File: src/rtl/fir_pkg.sv
// Shared types and helpers for the FIR filter family.
// State encoding, accumulator sizing and output saturation.
package fir_pkg;

    typedef enum logic [1:0] {
        IDLE,
        LOAD,
        FLUSH
    } fir_state_t;

    function automatic int acc_width(int data_w, int coef_w, int taps);
        return data_w + coef_w + $clog2(taps);
    endfunction

    function automatic logic signed [63:0] saturate(
        logic signed [63:0] value,
        int                 out_w
    );
        logic signed [63:0] hi;
        logic signed [63:0] lo;
        hi = (64'sd1 <<< (out_w - 1)) - 64'sd1;
        lo = -hi - 64'sd1;
        if (value > hi) return hi;
        if (value < lo) return lo;
        return value;
    endfunction

endpackage

File: src/rtl/fir_sat_shift.sv
// Arithmetic right shift of the accumulator, then clamp
// into the signed output range.
module fir_sat_shift
    import fir_pkg::*;
#(
    parameter int ACC_W = 11,
    parameter int SHIFT = 0,
    parameter int OUT_W = 8
) (
    input  logic signed [ACC_W-1:0] acc,
    output logic signed [OUT_W-1:0] y
);

    logic signed [ACC_W-1:0] shifted;

    // Floor-rounding shift keeps the sign of negative sums.
    assign shifted = acc >>> SHIFT;
    assign y = OUT_W'(saturate(64'(shifted), OUT_W));

endmodule

File: src/rtl/fir_param_core.sv
// Parametrised streaming FIR: delay line, coefficient bank,
// load FSM, product stage and registered saturated sum.
module fir_param_core
    import fir_pkg::*;
#(
    parameter int DATA_W = 6,
    parameter int COEF_W = 2,
    parameter int TAPS   = 8,
    parameter int OUT_W  = 8,
    parameter int SHIFT  = 0
) (
    input  logic                     clk,
    input  logic                     reset,
    input  logic signed [DATA_W-1:0] x_in,
    input  logic                     in_valid,
    output logic                     in_ready,
    input  logic signed [COEF_W-1:0] coef_in,
    input  logic                     coef_valid,
    output logic                     coef_ready,
    output logic                     coef_done,
    output logic signed [OUT_W-1:0]  y_out,
    output logic                     y_valid
);

    localparam int ACC_W = acc_width(DATA_W, COEF_W, TAPS);
    localparam int CNT_W = $clog2(TAPS);

    logic [1:0]  rst_sync;
    logic        rst_n;
    logic        active;
    fir_state_t  state;
    fir_state_t  state_nx;
    logic [CNT_W-1:0] cnt;
    logic        last;
    logic        in_acc;
    logic        coef_acc;
    logic        v0;
    logic        v1;

    logic signed [COEF_W-1:0] coef [TAPS];
    logic signed [DATA_W-1:0] dly  [TAPS];
    logic signed [ACC_W-1:0]  prod [TAPS];
    logic signed [ACC_W-1:0]  acc_sum;
    logic signed [OUT_W-1:0]  y_sat;

    // Reset asserts at once and releases two edges later.
    always_ff @(posedge clk or negedge reset) begin
        if (!reset) begin
            rst_sync <= 2'b00;
            active   <= 1'b0;
        end else begin
            rst_sync <= {rst_sync[0], 1'b1};
            active   <= rst_sync[0];
        end
    end

    assign rst_n    = rst_sync[1];
    assign in_acc   = in_valid && in_ready;
    assign coef_acc = coef_valid && coef_ready;
    assign last     = (cnt == CNT_W'(TAPS - 1));

    // FSM state register.
    always_ff @(posedge clk or negedge rst_n) begin
        if (!rst_n) state <= IDLE;
        else        state <= state_nx;
    end

    // FSM next-state: a word starts a load, the last word flushes.
    always_comb begin
        state_nx = state;
        unique case (state)
            IDLE:    if (coef_acc) state_nx = LOAD;
            LOAD:    if (coef_acc && last) state_nx = FLUSH;
            FLUSH:   state_nx = IDLE;
            default: state_nx = IDLE;
        endcase
    end

    // FSM outputs: coefficients win over samples in IDLE.
    always_comb begin
        in_ready   = 1'b0;
        coef_ready = 1'b0;
        coef_done  = 1'b0;
        if (active) begin
            unique case (state)
                IDLE: begin
                    in_ready   = !coef_valid;
                    coef_ready = 1'b1;
                end
                LOAD:    coef_ready = 1'b1;
                FLUSH:   coef_done  = 1'b1;
                default: ;
            endcase
        end
    end

    // Coefficient bank written in tap order; reset gives pass-through.
    always_ff @(posedge clk or negedge rst_n) begin
        if (!rst_n) begin
            cnt <= '0;
            for (int k = 0; k < TAPS; k++)
                coef[k] <= (k == 0) ? COEF_W'(1) : COEF_W'(0);
        end else if (state == FLUSH) begin
            cnt <= '0;
        end else if (coef_acc) begin
            cnt <= cnt + 1'b1;
            for (int k = 0; k < TAPS; k++)
                if (cnt == CNT_W'(k)) coef[k] <= coef_in;
        end
    end

    // Delay line shifts per accepted sample, cleared after a load.
    always_ff @(posedge clk or negedge rst_n) begin
        if (!rst_n) begin
            for (int k = 0; k < TAPS; k++) dly[k] <= '0;
        end else if (state == FLUSH) begin
            for (int k = 0; k < TAPS; k++) dly[k] <= '0;
        end else if (in_acc) begin
            dly[0] <= x_in;
            for (int k = 1; k < TAPS; k++) dly[k] <= dly[k-1];
        end
    end

    // Product stage sees the shifted line one cycle after acceptance.
    always_ff @(posedge clk or negedge rst_n) begin
        if (!rst_n) begin
            v0 <= 1'b0;
            v1 <= 1'b0;
            for (int k = 0; k < TAPS; k++) prod[k] <= '0;
        end else begin
            v0 <= in_acc;
            v1 <= v0;
            if (v0) begin
                for (int k = 0; k < TAPS; k++)
                    prod[k] <= ACC_W'(coef[k]) * ACC_W'(dly[k]);
            end
        end
    end

    // Full-precision sum of all products.
    always_comb begin
        acc_sum = '0;
        for (int k = 0; k < TAPS; k++) acc_sum = acc_sum + prod[k];
    end

    fir_sat_shift #(
        .ACC_W (ACC_W),
        .SHIFT (SHIFT),
        .OUT_W (OUT_W)
    ) u_sat (
        .acc (acc_sum),
        .y   (y_sat)
    );

    // Output register holds the last result; valid is a pulse.
    always_ff @(posedge clk or negedge rst_n) begin
        if (!rst_n) begin
            y_out   <= '0;
            y_valid <= 1'b0;
        end else begin
            y_valid <= v1;
            if (v1) y_out <= y_sat;
        end
    end

endmodule

File: config.mk
export PLATFORM = ihp-sg13g2
export DESIGN_NAME = fir_param_core
export DESIGN_NICKNAME = d
export VERILOG_FILES = /design/src/rtl/fir_pkg.sv /design/src/rtl/fir_sat_shift.sv /design/src/rtl/fir_param_core.sv
export SDC_FILE = /design/constraint.sdc
export NUM_CORES = 1
export LEC_CHECK = 0
export BUFFER_PORTS_ARGS = -buffer_cell sg13g2_buf_2
export CAP_MARGIN = 20
export CORE_MARGIN = 22
export CORE_UTILIZATION = 55
export DETAILED_ROUTE_END_ITERATION = 10
export HOLD_SLACK_MARGIN = 0.12
export PLACE_DENSITY = 0.82
export SLEW_MARGIN = 20
export SYNTH_ARGS = -nofsm -noshare
export SYNTH_HDL_FRONTEND = slang
export SYNTH_HIERARCHICAL = 1
export SYNTH_SLANG_ARGS = --single-unit
export TNS_END_PERCENT = 10
File: constraint.sdc
create_clock -name clk -period 5.59 [get_ports clk]
set_input_delay 0.2795 -clock clk [delete_from_list [all_inputs] [get_ports clk]]
set_output_delay 0.2795 -clock clk [all_outputs]
set_load 0.1 [all_outputs]
Word-level counts from Yosys, hierarchy flattened
Cells that the tools add are included.
Widths: inputs -> output; s select.
- add/subtract/negate cells: 8
- $mul: 8
- $lt $le $gt $ge: 2
- eq/ne operators: 11
- muxes and demuxes: 20
- bitwise logic cells: 1
- reductions and logical operators: 18
- operators with widths (kind ; number):
    $mux 48 ; 2
    $add 11x11->11 ; 7
    $mul 2x6->8 ; 8
    $mux 8 ; 4
    $reduce_and 3->1 ; 8
    $eq 3x3->1 const B ; 4
    $gt 11x8->1 const B ; 1
    $lt 11x8->1 const B ; 1
    $mux 1 ; 9
    $eq 3x2->1 const B ; 2
    $mux 3 ; 2
    $mux 2 ; 2
    $ne 2x2->1 const B ; 2
    $pmux 2 s2 ; 1
    $reduce_bool 2->1 ; 2
    $add 3x1->3 const B ; 1
    $eq 3x1->1 const B ; 1
    $logic_and 1x1->1 ; 3
    $logic_not 3->1 ; 1
    $eq 2x1->1 const B ; 1
    $eq 2x2->1 const B ; 1
    $logic_not 2->1 ; 1
    $reduce_and 2->1 ; 1
    $reduce_or 2->1 ; 1
    2 further kinds ; 2
- bits in registers: 171

Longest topological paths before layout
Gate-level depths: netlist (run 1).
- depth in word-level cells: 12
- depth in mapped cells: 21
- depth with buffers taken out: 18

Cells and area by module
Netlist (run 1), hierarchy kept.
- by module, submodules not included (module ; instances ; cells an instance ; area an instance (µm²) ; sequential area each (µm²)):
    fir_param_core ; 1 ; 1326 ; 18567.4 ; 7152.4
    fir_sat_shift ; 1 ; 28 ; 254.0 ; 0.0

Least setup slack after synthesis (run 1)
No wires, ideal clock.
- path kind: flip-flop to flip-flop
- start: register active
- end: register dly[34] (netlist name)
- setup time: 126 ps
- data arrival time: 4435 ps
- slack: 1029 ps
- cell stages (with the launch flop): 9
- period minus slack after synthesis: 4561 ps
- path through: dfrbpq_1 -> nor2b_1 -> and2_1 -> nand2_1 -> inv_1 -> buf_1 -> buf_1 -> nand2_1 -> a21oi_1
- longest elaborated chain between the ends: 3
- ends and longest elaborated chain (what ; RTL line ; text):
    start, declared ; fir_param_core.sv:30 ; logic active;
    start signal, assigned ; fir_param_core.sv:53 ; active <= rst_sync[0];
    $mux 1 ; fir_param_core.sv:84 ; if (active) begin
    named net in_ready ; fir_param_core.sv:16 ; output logic in_ready,
    $logic_and 1x1->1 ; fir_param_core.sv:58 ; assign in_acc = in_valid && in_ready;
    $reduce_bool 2->1 (no line) ; -- ;
    end, declared ; fir_param_core.sv:41 ; logic signed [DATA_W-1:0] dly [TAPS];
The timed path passes the listed nets, and every way through them passes these cells.
A chain may end at the register's enable or synchronous reset.

Final worst setup path (run 1)
- start: register prod[16] (netlist name)
- end: register y_out[6]
- longest elaborated chain between the ends: 7
- elaborated cells on any way between the ends: 10
- ends and longest elaborated chain (what ; RTL line ; text):
    start, declared ; fir_param_core.sv:42 ; logic signed [ACC_W-1:0] prod [TAPS];
    start signal, assigned by index ; fir_param_core.sv:135 ; prod[k] <= ACC_W'(coef[k]) * ACC_W'(dly[k]);
    $add 11x11->11 (*) (2 in series) ; fir_param_core.sv:143 ; for (int k = 0; k < TAPS; k++) acc_sum = acc_sum + prod[k];
    named net acc_sum[10] ; fir_param_core.sv:43 ; logic signed [ACC_W-1:0] acc_sum;
    $lt 11x8->1 ; fir_pkg.sv:24 ; if (value < lo) return lo;
    $mux 1 (2 in series) ; fir_pkg.sv:24 ;
    $mux 8 ; fir_pkg.sv:25 ; return value;
    $mux 8 (*) ; fir_pkg.sv:24 ;
    named net y_sat[6] ; fir_param_core.sv:44 ; logic signed [OUT_W-1:0] y_sat;
    end signal, assigned ; fir_param_core.sv:162 ; if (v1) y_out <= y_sat;
    end, declared ; fir_param_core.sv:21 ; output logic signed [OUT_W-1:0] y_out,
The timed path passes the listed nets; every way through them passes the cells marked *. The select of a mux whose other input is x is not followed.

==> impl_metrics.tcl, run 1 <==
set metrics [dict create \
    max_slew_margin_pct 86.6 \
    n_antenna_cell 0 \
    yosysTopAreaCellShare_pct 38.0 \
    cts_buffer_depth 3 \
    drv_slew 0 \
    rows 48 \
    status "complete, but fails checks" \
    path_cells "xor2_1 -> xor2_1 -> o21ai_1 -> nand4_1 -> a21oi_1 -> a221oi_1 -> a221oi_1 -> a21oi_2 -> nor4_1 -> a21oi_1 -> and2_2 -> o21ai_1 -> nand4_1 -> xor2_1 -> inv_2 -> nand2_1 -> nand3_1 -> mux2_1" \
    cp-end-kind "register" \
    grt_max_degree 17 \
    cts.sinks 146 \
    fp.dieW_microns 229 \
    worst_pin_slew_ns 0.336 \
    multi_input_area_sq_um 10400 \
    path_delay_family "simple AND/OR/NAND/NOR gates" \
    viasPerCell 6.53 \
    track_usage_pct 8.51 \
    ys_ff_latch 146 \
    critPathMostFrequentCell "xor2_1" \
    drtIter0Drc 456 \
    netlist_instances 1354 \
    rsz0062_at_grt "false" \
    cts_made_buffers 49 \
    root_buffer "buf_8" \
    fillers 1724 \
    clock_latency_ns 0.37 \
    syn_area_sq_um 18800 \
    critPathRequiredTime_ns 5.84 \
    ctsResizeCount 0 \
    wire_per_inst_microns 23.4 \
    routed_wl_microns 33200 \
    slowest_stage "nand4_1" \
    synthFlopType "dfrbpq_1" \
    syn_area_per_cell_sq_um 13.9 \
    critPathMaxFanout 8 \
    final_hold_viol_count 0 \
    area.sequential_sq_um 7150 \
    num-nets-final 1414 \
    gp_congestion 0.494 \
    antenna_found_initial 0 \
    io_buffers 23 \
    fmax_ghz 0.319 \
    ys_top_cells_by_area "dfrbpq_1, xnor2_1, a21oi_1" \
    h-tree-depth 5 \
    cp_num_buf_inv 1 \
    vias 9227 \
    core_sq_um 33500 \
    cap_violations 0 \
    drtPass1Iterations 5 \
    postRouteAntennaNets 0 \
    grt_pass1_vias 8852 \
    fp.dieArea_sq_um 52400 \
    fin_tns_setup_ns 0 \
    cp_slowest_stage_delay_ns 0.32 \
    period_share_pct 56.1 \
    setup_viol 0 \
    hpwl_microns 24900 \
    grt_pass1_wl_microns 53800 \
    drc 0 \
    overflow 0 \
    layout_min_cycle_time_ns 3.14 \
    post-cts-setup-buffers 0 \
    tap_cells 0 \
    area_growth_pct 8.59 \
    ys_seq_area_share_pct 38.0 \
    clk_pin_slew_ns 0.03 \
    violations "fanout limit" \
    cts_hold_buffers 8 \
    post_synth_num_cell_types 36 \
    die_y_microns 229 \
    yosys.area.top_type "dfrbpq_1" \
    hold_path.class "input port to register" \
    crit_type "register to register" \
    skew_ns 0.00751 \
    cp.arrival_ns 3.39 \
    syn_nets 1366 \
    tritoncts "done" \
    layout-drive-gt1-share_pct 5.80 \
    ys_warn_count 4 \
    io_pins 24 \
    start_util_pct 56.1 \
    drv_fanout 1 \
    startpoint_type "register" \
]
final cells by class:
cell class	count	area share (%)
Multi-Input combinational cell	1034	51.1
Sequential cell	146	35.0
Clock buffer	49	7.36
Timing Repair Buffer	121	4.86
Inverter	49	1.31
Clock inverter	14	0.373
Tie cell	1	0.0355
layout by cell type (no fill, tap or decap):
cell type / instances
a21o_1: 38
buf_8: 33
nand2b_1: 21
xnor2_1: 103
mux2_1: 35
nor3_1: 21
and2_1: 30
a221oi_1: 12
nor2b_2: 1
nand3_1: 48
inv_1: 62
and3_1: 6
a21oi_2: 3
nand4_1: 19
dfrbpq_1: 146
a22oi_1: 32
o21ai_1: 103
nand2_1: 181
nor2b_1: 23
nand3b_1: 19
a21o_2: 1
tiehi: 1
nor4_1: 13
a21oi_1: 150
buf_16: 16
and4_1: 10
nor3_2: 1
and2_2: 1
dlygate4sd3_1: 8
nor2_1: 96
or3_1: 6
xor2_1: 25
buf_2: 23
nor4_2: 2
inv_2: 1
buf_1: 90
or2_1: 34
worst paths after layout:
| path | startpoint | to | slack [ns] | depth (start not counted) |
|---|---|---|---|---|
| max | prod[16] | y_out[6] | 2.45 | 18 |
| min | coef_in[0] | coef[14] | 0.15 | 2 |
| max reg2reg | prod[16] | y_out[6] | 2.45 | 18 |
| min reg2reg | rst_sync[0] | active | 0.19 | 0 |
| max in group asynchronous | active | coef[0] | 3.91 | 5 |
| min in group asynchronous | reset | rst_sync[0] | 0.45 | 2 |
cell families (layout without fill, tap and decap cells):
family,count (synthesis),count (layout),share of synthesized area (%)
multiplexers,35,35,3.37
AND/OR/NAND/NOR,532,532,24.4
AO/OA/AOI/OAI,339,339,17.8
other,1,1,0.0386
buffers and inverters,173,233,6.51
flip-flops,146,146,38.0
XOR/XNOR,128,128,9.87
registers in the layout, indices dropped and copies added (netlist names):
| register | count |
|---|---|
| prod | 64 |
| active | 1 |
| cnt | 3 |
| dly | 48 |
| v0 | 1 |
| state | 2 |
| y_valid | 1 |
| y_out | 8 |
| v1 | 1 |
| rst_sync | 1 |
| coef | 16 |
Yosys cell counts, types with 23 or more instances:
library cell	number
a21oi_1	150
a21o_1	38
buf_1	112
inv_1	48
mux2_1	35
and2_1	30
a22oi_1	32
dfrbpq_1	146
nand2_1	181
nor2_1	96
nor2b_1	23
or2_1	34
xor2_1	25
nand3_1	48
xnor2_1	103
o21ai_1	103
metrics by stage:
| stage | hold slack, ns | cells | utilization [%] | setup slack, ns | cell area (sq um) |
|---|---|---|---|---|---|
| after floorplan | 0.184 | 1354 | - | 1.03 | 18800 |
| after global placement | 0.186 | 1343 | 55.9 | 2.60 | 18700 |
| after detailed placement | 0.184 | 1343 | 55.9 | 2.49 | 18700 |
| after CTS | 0.124 | 1414 | 61.0 | 2.48 | 20400 |
| after global routing | 0.139 | 1414 | 61.0 | 2.11 | 20400 |
| final | 0.151 | 1414 | 61.0 | 2.45 | 20400 |
per-layer routing:
layer   part of all wire (%)  wire (microns)  global-route usage (%)
Metal2                    54           18100                    22.6
Metal3                    42           13800                    12.4
Metal4                   3.9            1310                   0.204
Metal5                 0.066              22                       0
Power of run 1 is not shown: default switching activity piles up to over one toggle a cycle in this logic, so the estimate is an artifact.
==> run 2: changes to the inputs <==
==> constraint.sdc (replaced) <==
create_clock -name clk -period 3.2 [get_ports clk]
set_input_delay 0.16 -clock clk [delete_from_list [all_inputs] [get_ports clk]]
set_output_delay 0.16 -clock clk [all_outputs]
set_load 0.1 [all_outputs]
==> run 2 against run 1 <==
The flow still finishes with violations (fanout limit). Wire length is 0.73% higher. Register-to-register slack lost 2.2 ns. Fmax is 5.7% higher. Utilization rose by 0.98 points. First-iteration DRC count up 45%. Sequential cell count unchanged. Critical path type unchanged. Critical endpoint is now y_out[2].
==> impl_metrics.tcl, run 2 (same netlist as run 1, synthesis figures left out) <==
set metrics [dict create \
    final_hold_viol_count 0 \
    n_antenna_cell 0 \
    hold_path.class "register to register" \
    area_growth_pct 10.3 \
    drtPass1Iterations 4 \
    io_buffers 23 \
    layout_common_cells "nand2_1, a21oi_1, dfrbpq_1, buf_1" \
    root_buffer "buf_8" \
    crit_type "register to register" \
    h-tree-depth 5 \
    whs_ns 0.195 \
    period_share_pct 92.7 \
    worst_slack_ns 0.235 \
    path_cells "xnor2_1 -> xor2_1 -> xnor2_1 -> xnor2_1 -> xor2_1 -> buf_2 -> xnor2_1 -> a21o_1 -> or3_1 -> nand3_1 -> nand4_1 -> o21ai_1 -> a21oi_1 -> o21ai_1 -> xor2_1 -> or2_1 -> o21ai_1 -> nand3_1 -> mux2_1" \
    die_y_microns 229 \
    layout_min_cycle_time_ns 2.97 \
    routed_wl_microns 33400 \
    critPathMaxFanout 7 \
    largest_register_ffs 64 \
    grt_pass1_vias 8852 \
    grt_pass1_wl_microns 53200 \
    antenna_found_initial 0 \
    dp_slack_ns 0.101 \
    tap_cells 0 \
    fp.dieW_microns 229 \
    fillers 1738 \
    dpl.cell_count 1344 \
    clk_pin_slew_ns 0.03 \
    drc 0 \
    num-nets-final 1446 \
    critPathRequiredTime_ns 3.45 \
    cp.arrival_ns 3.21 \
    final_common_cell "nand2_1" \
    viasPerCell 6.52 \
    core_sq_um 33500 \
    top_register "prod" \
    cap_violations 0 \
    fp.dieArea_sq_um 52400 \
    io_pins 24 \
    rows 48 \
    violations "fanout limit" \
    skew_ns 0.0213 \
    startpoint_type "register" \
    clock_latency_ns 0.38 \
    drtIter0Drc 662 \
    worst_pin_slew_ns 0.313 \
    grt_max_degree 17 \
    cts_made_buffers 49 \
    critPathMostFrequentCell "xnor2_1" \
    cp-end-kind "register" \
    cp_slowest_stage_delay_ns 0.22 \
    reg.largest.list "prod x64, dly x48, coef x16" \
    tritoncts "done" \
    track_usage_pct 8.44 \
    finalNonFillerCells 1446 \
    postRouteAntennaNets 0 \
    final_util_pct 61.9 \
    max_slew_margin_pct 87.5 \
    fmax_ghz 0.337 \
    start_util_pct 56.1 \
    slowest_stage "dfrbpq_1" \
    hpwl_microns 24800 \
    status "complete, but fails checks" \
    layout-drive-gt1-share_pct 7.05 \
    cts_buffer_depth 3 \
    wire_per_inst_microns 23.1 \
    drv_fanout 1 \
    setup_viol 0 \
    gp_congestion 0.501 \
    vias 9434 \
    overflow 0 \
    drv_slew 0 \
    cts.sinks 146 \
]
## run 2: cell types whose count changed in the layout (fill, tap and decap cells not counted), moves of 2 or more
| cell | previous run | this run |
|---|---|---|
| dfrbpq_2 | 0 | 3 |
| a21oi_1 | 150 | 148 |
| a21oi_2 | 3 | 5 |
| dlygate4sd3_1 | 8 | 11 |
| buf_1 | 90 | 109 |
| dfrbpq_1 | 146 | 143 |
| nand2_1 | 181 | 178 |
| nand2_2 | 0 | 3 |
| buf_2 | 23 | 31 |
## run 2: routing by layer
metal	vias to the layer above	share of wire [%]	GRT usage (%)	wire [microns]
Metal4	2	4.3	0.0426	1420
Metal2	4327	54	22.3	18000
Metal1	4861	-	-	-
Metal5	-	0	0	0
Metal3	244	42	12.5	14000
## run 2: worst paths after layout
kind	start	endpoint	slack [ns]	depth (start not counted)
min in group asynchronous	reset	active	0.33	2
worst max-delay path	prod[47]	y_out[2]	0.23	19
max in group asynchronous	active	prod[18]	1.55	5
worst min register to register	rst_sync[0]	active	0.20	0
worst min-delay path	rst_sync[0]	active	0.20	0
worst max register to register	prod[47]	y_out[2]	0.23	19
## run 2: worst max-delay path: cells and delay by family (launching register included)
family                    cells  cell delay (ns)
muxes                         1             0.12
AOI/OAI and AO/OA             5             0.68
DFF                           1             0.22
buffers and inverters         1             0.13
xor gates and xnor gates      7             1.01
and+or+nand+nor               5             0.66
## run 2: through the flow
stage / instance area, sq um / setup TNS (ns)
after floorplan: 18800 / 0
after global placement: 18700 / 0
after detailed placement: 18700 / 0
after CTS: 20500 / 0
after global routing: 20800 / -0.0133
final: 20800 / 0
## run 2: repair_timing
action / in CTS / in global routing
endpoints found under the hold margin: 33 / 0
setup endpoints to repair: 0 / 7
setup buffers: 0 / 28
gates resized for setup: 0 / 10
hold buffers: 11 / 0
## run 2: final cells by class
class	instances	area, sq um	area share, %
Clock buffer	49	1500	7.24
Clock inverter	14	76.2	0.367
Inverter	49	269	1.29
Multi-Input combinational cell	1034	10500	50.4
Sequential cell	146	7160	34.5
Tie cell	1	7.26	0.0349
Timing Repair Buffer	153	1290	6.21
Power of run 2 is left out for the same reason.
